## src/rtl/spike_packet_encoder_if.sv

```systemverilog
// rtl/spike_packet_encoder_if.sv - fire-event input and spike-packet output handshake bundle
interface spike_packet_encoder_if;
  logic        fire_valid;
  logic [6:0]  fire_id;
  logic        fire_rich;
  logic        fire_ready;
  logic        step_end;
  logic        pkt_valid;
  logic        pkt_ready;
  logic [15:0] pkt_addr;
  logic        busy;
  logic [7:0]  drop_cnt;

  // Event source / packet sink side
  modport master (
    output fire_valid, fire_id, fire_rich, step_end, pkt_ready,
    input  fire_ready, pkt_valid, pkt_addr, busy, drop_cnt
  );

  // Encoder side
  modport slave (
    input  fire_valid, fire_id, fire_rich, step_end, pkt_ready,
    output fire_ready, pkt_valid, pkt_addr, busy, drop_cnt
  );
endinterface

```

## src/rtl/spike_packet_encoder.sv

```systemverilog
// rtl/spike_packet_encoder.sv - buffers fire events and pairs non-rich spikes into 16-bit packets
module spike_packet_encoder #(
  parameter int FIFO_DEPTH   = 8,
  parameter int FLUSH_CYCLES = 16
) (
  input  logic                   clk,
  input  logic                   rst,
  spike_packet_encoder_if.slave  bus
);

  localparam int AW = $clog2(FIFO_DEPTH);
  localparam int TW = (FLUSH_CYCLES > 1) ? $clog2(FLUSH_CYCLES) : 1;
  localparam logic [AW:0]   DEPTH_C    = (AW+1)'(FIFO_DEPTH);
  localparam logic [TW-1:0] FLUSH_LAST = TW'(FLUSH_CYCLES - 1);
  localparam logic [6:0]    NULL_ID    = 7'h7F;

  typedef enum logic [1:0] {IDLE, HOLD, SEND} state_t;

  state_t          state_q, state_d;
  logic [7:0]      mem_q [FIFO_DEPTH];
  logic [AW-1:0]   wr_ptr_q, wr_ptr_d;
  logic [AW-1:0]   rd_ptr_q, rd_ptr_d;
  logic [AW:0]     count_q, count_d;
  logic [6:0]      hold_id_q, hold_id_d;
  logic [TW-1:0]   timer_q, timer_d;
  logic            pkt_valid_q, pkt_valid_d;
  logic [15:0]     pkt_addr_q, pkt_addr_d;
  logic [7:0]      drop_cnt_q, drop_cnt_d;

  logic            fire_ready;
  logic            handshake;
  logic            push;
  logic            drop_evt;
  logic            pop;
  logic            head_valid;
  logic [7:0]      head;
  logic            head_rich;
  logic [6:0]      head_id;

  // Ready is based on registered occupancy only, so a same-cycle pop never opens a slot early
  assign fire_ready = (count_q < DEPTH_C);
  assign handshake  = bus.fire_valid && fire_ready;
  assign push       = handshake && (bus.fire_id != NULL_ID);
  assign drop_evt   = handshake && (bus.fire_id == NULL_ID);

  assign head_valid = (count_q != '0);
  assign head       = mem_q[rd_ptr_q];
  assign head_rich  = head[7];
  assign head_id    = head[6:0];

  assign bus.fire_ready = fire_ready;
  assign bus.pkt_valid  = pkt_valid_q;
  assign bus.pkt_addr   = pkt_addr_q;
  assign bus.busy       = head_valid || (state_q != IDLE);
  assign bus.drop_cnt   = drop_cnt_q;

  // FIFO pointer and occupancy bookkeeping; pointers wrap naturally at the power-of-two depth
  always_comb begin
    wr_ptr_d = wr_ptr_q;
    rd_ptr_d = rd_ptr_q;
    count_d  = count_q;
    if (push) begin
      wr_ptr_d = wr_ptr_q + 1'b1;
    end
    if (pop) begin
      rd_ptr_d = rd_ptr_q + 1'b1;
    end
    case ({push, pop})
      2'b10:   count_d = count_q + 1'b1;
      2'b01:   count_d = count_q - 1'b1;
      default: count_d = count_q;
    endcase
  end

  // Saturating count of events discarded for carrying the NULL id
  always_comb begin
    drop_cnt_d = drop_cnt_q;
    if (drop_evt && (drop_cnt_q != 8'hFF)) begin
      drop_cnt_d = drop_cnt_q + 1'b1;
    end
  end

  // Pairing FSM next state: rich spikes go out alone, non-rich spikes wait for a partner or a flush
  always_comb begin
    state_d     = state_q;
    hold_id_d   = hold_id_q;
    timer_d     = timer_q;
    pkt_valid_d = pkt_valid_q;
    pkt_addr_d  = pkt_addr_q;
    pop         = 1'b0;
    case (state_q)
      IDLE: begin
        if (head_valid) begin
          pop = 1'b1;
          if (head_rich) begin
            pkt_addr_d  = {1'b0, 1'b1, head_id, NULL_ID};
            pkt_valid_d = 1'b1;
            state_d     = SEND;
          end else begin
            hold_id_d = head_id;
            timer_d   = '0;
            state_d   = HOLD;
          end
        end
      end
      HOLD: begin
        if (head_valid && !head_rich) begin
          // A waiting partner wins over a coincident step_end
          pop         = 1'b1;
          pkt_addr_d  = {1'b0, 1'b0, hold_id_q, head_id};
          pkt_valid_d = 1'b1;
          state_d     = SEND;
        end else if (head_valid) begin
          // Rich head stays queued; the held spike leaves unpaired
          pkt_addr_d  = {1'b0, 1'b0, hold_id_q, NULL_ID};
          pkt_valid_d = 1'b1;
          state_d     = SEND;
        end else begin
          timer_d = timer_q + 1'b1;
          if (bus.step_end || (timer_q == FLUSH_LAST)) begin
            pkt_addr_d  = {1'b0, 1'b0, hold_id_q, NULL_ID};
            pkt_valid_d = 1'b1;
            state_d     = SEND;
          end
        end
      end
      SEND: begin
        if (bus.pkt_ready) begin
          pkt_valid_d = 1'b0;
          state_d     = IDLE;
        end
      end
      default: begin
        state_d     = IDLE;
        pkt_valid_d = 1'b0;
      end
    endcase
  end

  // FIFO storage; contents are only meaningful below the occupancy count, so no reset is needed
  always_ff @(posedge clk) begin
    if (push) begin
      mem_q[wr_ptr_q] <= {bus.fire_rich, bus.fire_id};
    end
  end

  // All control state and registered outputs, cleared asynchronously so pending events are discarded
  always_ff @(posedge clk or negedge rst) begin
    if (!rst) begin
      state_q     <= IDLE;
      wr_ptr_q    <= '0;
      rd_ptr_q    <= '0;
      count_q     <= '0;
      hold_id_q   <= '0;
      timer_q     <= '0;
      pkt_valid_q <= 1'b0;
      pkt_addr_q  <= 16'h0000;
      drop_cnt_q  <= '0;
    end else begin
      state_q     <= state_d;
      wr_ptr_q    <= wr_ptr_d;
      rd_ptr_q    <= rd_ptr_d;
      count_q     <= count_d;
      hold_id_q   <= hold_id_d;
      timer_q     <= timer_d;
      pkt_valid_q <= pkt_valid_d;
      pkt_addr_q  <= pkt_addr_d;
      drop_cnt_q  <= drop_cnt_d;
    end
  end

endmodule

```

## src/flat_wrapper.sv

```systemverilog
// flat-port wrapper written by rule: the top's interface ports become plain ports
module spike_packet_encoder_flat 
#(
  parameter int FIFO_DEPTH   = 8,
  parameter int FLUSH_CYCLES = 16
)
  (clk, rst, bus_fire_valid, bus_fire_id, bus_fire_rich, bus_step_end, bus_pkt_ready, bus_fire_ready, bus_pkt_valid, bus_pkt_addr, bus_busy, bus_drop_cnt);
  spike_packet_encoder_if bus_i ();
  input  logic clk;
  input  logic rst;
  input wire logic [$bits(bus_i.fire_valid)-1:0] bus_fire_valid;
  input wire logic [$bits(bus_i.fire_id)-1:0] bus_fire_id;
  input wire logic [$bits(bus_i.fire_rich)-1:0] bus_fire_rich;
  input wire logic [$bits(bus_i.step_end)-1:0] bus_step_end;
  input wire logic [$bits(bus_i.pkt_ready)-1:0] bus_pkt_ready;
  output wire logic [$bits(bus_i.fire_ready)-1:0] bus_fire_ready;
  output wire logic [$bits(bus_i.pkt_valid)-1:0] bus_pkt_valid;
  output wire logic [$bits(bus_i.pkt_addr)-1:0] bus_pkt_addr;
  output wire logic [$bits(bus_i.busy)-1:0] bus_busy;
  output wire logic [$bits(bus_i.drop_cnt)-1:0] bus_drop_cnt;
  assign bus_i.fire_valid = bus_fire_valid;
  assign bus_i.fire_id = bus_fire_id;
  assign bus_i.fire_rich = bus_fire_rich;
  assign bus_i.step_end = bus_step_end;
  assign bus_i.pkt_ready = bus_pkt_ready;
  assign bus_fire_ready = bus_i.fire_ready;
  assign bus_pkt_valid = bus_i.pkt_valid;
  assign bus_pkt_addr = bus_i.pkt_addr;
  assign bus_busy = bus_i.busy;
  assign bus_drop_cnt = bus_i.drop_cnt;
  spike_packet_encoder #(.FIFO_DEPTH(FIFO_DEPTH), .FLUSH_CYCLES(FLUSH_CYCLES)) u_core (.clk(clk), .rst(rst), .bus(bus_i));
endmodule
```

## config.mk

```make
export PLATFORM = ihp-sg13g2
export DESIGN_NAME = spike_packet_encoder_flat
export DESIGN_NICKNAME = d
export VERILOG_FILES = /design/src/rtl/spike_packet_encoder_if.sv /design/src/rtl/spike_packet_encoder.sv /design/src/flat_wrapper.sv
export SDC_FILE = /design/constraint.sdc
export NUM_CORES = 1
export LEC_CHECK = 0
export BUFFER_PORTS_ARGS = -buffer_cell sg13g2_buf_2
export CELL_PAD_IN_SITES_DETAIL_PLACEMENT = 1
export CELL_PAD_IN_SITES_GLOBAL_PLACEMENT = 1
export CORE_ASPECT_RATIO = 1.2
export CORE_MARGIN = 25
export CORE_UTILIZATION = 55
export DETAILED_ROUTE_END_ITERATION = 8
export HOLD_SLACK_MARGIN = 0.15
export PLACE_DENSITY_LB_ADDON = 0.2
export SYNTH_ARGS = -nofsm -noshare
export SYNTH_HDL_FRONTEND = slang
export SYNTH_SLANG_ARGS = --single-unit
```

## constraint.sdc

```tcl
create_clock -name clk -period 3.85 [get_ports clk]
set_input_delay 0.77 -clock clk [delete_from_list [all_inputs] [get_ports clk]]
set_output_delay 0.77 -clock clk [all_outputs]
set_load 0.05 [all_outputs]
```

; ---- Word level (Yosys, flattened, before mapping)
; Memory sizes are Yosys's and may differ from the RTL's.
; Cells that the tools add are included.
[classes]
magnitude_cmp = 1
bitwise_logic = 1
mux = 31
n_addsub = 6
eq_ne = 15
reduce_logical = 18
[ops]
columns = operator, n
row1 = two-way mux 16 bit, 5
row2 = case mux 16 bit (2 select lines), 1
row3 = two-way mux 4 bit, 4
row4 = case mux 4 bit (2 select lines), 2
row5 = two-way mux 2 bit, 6
row6 = two-way mux 1 bit, 10
row7 = adder 4 x 1 -> 4 bit (second input constant), 2
row8 = adder 8 x 1 -> 8 bit (second input constant), 1
row9 = != test 2 bit (second input constant), 4
row10 = != test 8 bit (second input constant), 1
row11 = AND reduction 4 bit, 2
row12 = == test 7 bit (second input constant), 1
row13 = != test 7 bit (second input constant), 1
row14 = adder 3 x 1 -> 3 bit (second input constant), 2
row15 = case mux 2 bit (3 select lines), 1
row16 = AND reduction 3 bit, 2
row17 = nonzero test 2 bit, 3
row18 = logical AND 1 bit, 5
row19 = AND reduction 5 bit, 1
row20 = == test 2 x 1 -> 1 bit (second input constant), 2
row21 = == test 2 bit (second input constant), 2
row22 = == test 4 bit (second input constant), 1
row23 = less-than comparator 4 bit (second input constant), 1
row24 = != test 2 x 1 -> 1 bit (second input constant), 2
row25 = other kinds (9), 10
[word_totals]
in_bits = 13
n_memories = 1
reg_bits = 48
ramBits = 64
[mem_list]
columns = name, words, width, read_ports, rd_ports_with_merged_regs, write_ports, line_no
row1 = u_core.mem_q, 8, 8, 1, 0, 1, spike_packet_encoder.sv:20  ; logic [7:0] mem_q [FIFO_DEPTH];

; ---- Logic depth before layout (Yosys ltp)
; An unclocked memory read counts as a cell.
[logic_depth]
word_depth = 7
mapped_depth = 9
ltp_nobuf = 5

; ---- Worst setup path after synthesis
; Ideal clock, no wire load.
[synth_path]
path_type = input to register
from = in bus_fire_id[4]
to = mem u_core.mem_q[3][7]
stages = 7
n_path_buf = 2
path_slack_ns = 2.111
required_ns = 3.728
arrival_ns = 1.617
setup_ns = 0.122
path_cell_list = buf_2 > and3_2 > a21oi_2 > nand3_1 > nor2_1 > buf_2 > mux2_1
[synth_between]
elab_chain_cells = 4
[synth_lines]
columns = item, line_no
row1 = start: declaration, flat_wrapper.sv:12  ; input wire logic [$bits(bus_i.fire_id)-1:0] bus_fire_id;
row2 = != test 7 bit, spike_packet_encoder.sv:43  ; assign push = handshake && (bus.fire_id != NULL_ID);
row3 = logical AND 1 bit, spike_packet_encoder.sv:43
row4 = two-way mux 1 bit, spike_packet_encoder.sv:142  ; if (push) begin
row5 = two-way mux 1 bit (not written as such), spike_packet_encoder.sv:143  ; mem_q[wr_ptr_q] <= {bus.fire_rich, bus.fire_id};
row6 = end: declaration, spike_packet_encoder.sv:20
; Every way passes these cells.

; ---- Worst setup path after layout
[layout_path]
from = in bus_fire_id[0]
to = mem u_core.mem_q[0][7]
; Same word-level chain as after synthesis.

==> results by stage <==
Cells and area:
- Cells fill roughly 65% of the core in the end.
- Leaving out fill and tap cells, the most frequent cell in the layout is sg13g2_dfrbpq_1.
- The final layout contains 536 nets.
- Leaving out fill and tap cells, the most frequent cells in the layout are sg13g2_dfrbpq_1 (111), sg13g2_mux2_1 (83), sg13g2_tiehi (64).
- The proportion of layout cells with a drive suffix above 1 is 11.9%.
- The number of antenna diodes in the final layout is 0.
- The signed area change from the synthesized netlist to the final layout is 12.6%.

Min path:
- The worst hold path terminates at u_core.bus.drop_cnt[4].
- The worst hold path begins at u_core.bus.drop_cnt[4].
- The number of cells on the worst hold path is 1.
- The path class of the tightest hold or removal check is reg -> reg.

STA:
- The ratio of final minimum period to clock period is ~55%.
- The final-report max-slew violation count was 0.
- The clock arrives with 18.0 ps of skew.
- The number of hold violations in the final report is 0.
- The shortest period the worst path allows is 2110 ps.
- The smallest setup slack after layout is 1740 ps.
- Setup total negative slack on the finished layout was measured at 0 ps.
- The highest achievable clock rate is 474 MHz.
- Setup violations remaining at the end of the flow were counted as 0.
- Setup repair after global routing left no endpoint under its margin.
- The actual slew at the worst max-slew pin is 842 ps.
- The number of max-fanout violations in the final report is 1.
- Measured against its own limit, the worst slew margin works out to 66.4%.

Placement:
- The number of port buffers is 38.
- The placed wire-length estimate after detailed placement is 11700 um.
- The congestion estimate from routability-driven global placement came to 0.502.
- Prior to clock tree synthesis, the placed netlist has a worst setup slack of 1450 ps.

Setup path:
- The worst register-to-register path begins at u_core.rd_ptr_q[0].
- The critical path depth in cells is 6.
- The critical path goes through buf_2 -> and4_1 -> a21oi_2 -> nand2b_1 -> nor3_1 -> mux2_1.
- Counting cells, the worst reg-to-reg path comes to 7.
- Broken down by cell family, the worst path's largest delay share belongs to simple AND/OR/NAND/NOR gates.
- The end of the worst register-to-register path is u_core.bus.pkt_addr[9].
- For flop-to-flop paths, the worst setup slack is 1850 ps.
- The maximum fanout count along the critical path is 8.
- The highest-delay cell along the critical path is sg13g2_nor3_1.
- For the worst setup path, the data arrival time is 2280 ps.
- The largest stage delay on the critical path is roughly 660 ps.
- The critical path is of the in -> reg type.
- The launch point of the critical path is bus_fire_id[0].
- The worst setup path is captured at a flip-flop.
- The worst path required time is 4020 ps.
- The type of origin of the critical path is an input port.
- The critical path buffer and inverter count is 1.

Yosys:
- After synthesis, flip-flops and latches occupy around 57% of the total area.
- In this run the cell area of the synthesized design comes to 9610 um2.
- Averaged over all synthesized cells, the footprint is 23.3 um2.
- The number of different library cells in the post-synthesis netlist is 38.
- The number of synthesized register bits is 111.
- The most used flip-flop cell after synthesis is sg13g2_dfrbpq_1.
- Counting every instance in the synthesized netlist gives 413.
- The number of warnings printed during yosys synthesis is 1.

Route:
- The residual antenna-violating net count after detailed routing is 0.
- The final layout contains routed wiring with a total length of between 15000 and 20000 um.
- The first TritonRoute pass finished after 4 iterations.
- After detailed routing, the number of remaining DRC violations is 0.
- The number of vias in the routed layout is 3202.
- Dividing the detail-routed wire length by the instance count gives 30.3 um.
- The ratio of routed vias to standard cells is 6.13.
- The DRC marker count from the first detailed-route iteration is 187.

Global routing:
- Summed over all layers, the global routing overflow is 0.
- The initial antenna violation count is 0.
- The via count of the first global-routing pass is approximately 3.5k.
- The global-route wire length before repair is 25000 um.
- The pin count of the biggest net entering global routing is 17.
- The total routing usage reported by global routing is 6.71%.

Power and ir drop:
- The total leakage power is about 400 nW.
- In this run the power density over the cells is 449 nW/um2.
- The completed layout was analyzed and its total power is between 0.004 and 0.005 W.
- IR analysis of the VDD net gives a maximum drop of 4190 uV.

Floorplan:
- The die outline height is 195 um.
- The well tap count is 0.
- The effective utilization at floorplan is a little under three fifths.
- The top-level port count is 40.
- Measured along the x axis, the die boundary spans 171 um.
- The floorplan step defined a die boundary enclosing around 33000 um2.
- After floorplanning, the core was divided into 37 placement rows.
- The core region is 16800 um2.

Clocking:
- Once the clock tree was built, the resizer swapped 0 gates to a different size.
- The maximum buffer depth of the clock tree is 2.
- The number of clock sinks is 111.
- The H-tree generated during clock tree synthesis spans 4 levels.
- The number of setup buffers added after CTS is 0.
- After clock tree synthesis, the clock-pin slew on the worst setup and hold paths is 30 ps.
- The CTS tree is built.
- For this design, the CTS-stage hold fixing added 0 buffers.
- The clock root buffer is sg13g2_buf_8.
- The number of buffers created by CTS is 17.
- The later pin in the worst-skew pair is clocked with a latency of 310 ps.

Flow run:
- The tool flagged a number of max-cap violations equal to 0.

Outcome:
- The flow ran to the end, but the final reports show violations.
- The checks that failed: max-fanout violations.
[worst max-delay path by stage]
| stage | endpoint | slack, ps |
|---|---|---|
| 3_3_place_gp | u_core.mem_q[0][1] | 1460 |
| 3_5_place_dp | u_core.mem_q[0][7] | 1450 |
| 2_1_floorplan | u_core.mem_q[3][7] | 2110 |
| 5_1_grt | u_core.mem_q[0][7] | 1600 |
| 6_report | u_core.mem_q[0][7] | 1740 |
| 4_1_cts | u_core.mem_q[0][7] | 1740 |
[synth_stat cells, types with 2 or more instances]
master | n | area (um2)
sg13g2_buf_4 | 10 | 145
sg13g2_mux2_1 | 83 | 1510
sg13g2_a21oi_1 | 13 | 118
sg13g2_and3_1 | 2 | 25.4
sg13g2_nand3_1 | 11 | 99.8
sg13g2_xor2_1 | 5 | 72.6
sg13g2_nand2b_1 | 5 | 45.4
sg13g2_inv_1 | 23 | 125
sg13g2_dfrbpq_1 | 111 | 5440
sg13g2_buf_1 | 5 | 36.3
sg13g2_nand3b_1 | 2 | 25.4
sg13g2_buf_16 | 2 | 90.7
sg13g2_buf_8 | 6 | 142
sg13g2_nand2_1 | 21 | 152
sg13g2_o21ai_1 | 12 | 109
sg13g2_a22oi_1 | 9 | 97.6
sg13g2_nor2b_1 | 5 | 45.4
sg13g2_nor2_1 | 17 | 123
sg13g2_and4_1 | 2 | 29.0
sg13g2_mux4_1 | 15 | 572
sg13g2_buf_2 | 12 | 109
sg13g2_nor3_1 | 9 | 81.6
sg13g2_xnor2_1 | 11 | 160
sg13g2_a21o_1 | 7 | 88.9
sg13g2_nor2_2 | 2 | 21.8
[registers in the layout, indices dropped and copies added, names as in the netlist]
signal	count
u_core.bus.drop_cnt	8
u_core.bus.pkt_addr	15
u_core.bus.pkt_valid	1
u_core.count_q	4
u_core.hold_id_q	7
u_core.mem_q	64
u_core.rd_ptr_q	3
u_core.state_q	2
u_core.timer_q	4
u_core.wr_ptr_q	3
[worst reg2reg max path, stage delays in order (launching register included)]
cell             delay (ps)
sg13g2_dfrbpq_1         270
sg13g2_buf_1            260
sg13g2_mux2_1           190
sg13g2_mux4_1           300
sg13g2_nand2b_2         150
sg13g2_nand3b_1         310
sg13g2_buf_1            240
sg13g2_mux2_1           170
[final cells by class]
type | instances | area, um2
fill | 951 | 5950
tie | 65 | 472
multi-input combinational | 242 | 3510
sequential | 111 | 5440
inverter | 23 | 125
clock buffer | 17 | 749
clock inverter | 1 | 5.44
timing repair buffer | 63 | 526
[routing by layer]
layer / global-route usage (%) / vias to the layer above / routed length [um]
Metal4: 0 / 0 / 86
Metal2: 17.2 / 1505 / 9110
Metal3: 10.3 / 10 / 6650
Metal1: - / 1687 / -
Metal5: 0 / - / 0
[power breakdown]
| part | internal (W) | switching (W) |
|---|---|---|
| clock network | 0.000623 | 0.000315 |
| registers | 0.00228 | 0.000214 |
| logic | 0.000751 | 0.000681 |
[cells by family (layout without fill, tap and decap cells)]
kind of cell | Yosys count | count (layout) | synth area share (%)
AOI/OAI and AO/OA | 43 | 43 | 4.60
xor gates and xnor gates | 16 | 16 | 2.42
buffers and inverters | 58 | 104 | 6.74
DFF | 111 | 111 | 56.6
muxes | 98 | 98 | 21.6
other | 2 | 65 | 0.151
and+or+nand+nor | 85 | 85 | 7.91
[stage by stage]
stage / hold WS (ps) / instances / area, um2
after global placement: 278 / 504 / 10100
final: 297 / 522 / 10800
after global routing: 316 / 522 / 10800
after floorplan: 278 / 476 / 10100
after detailed placement: 289 / 504 / 10100
after CTS: 305 / 522 / 10800
Power figures use the tool's default switching activity.
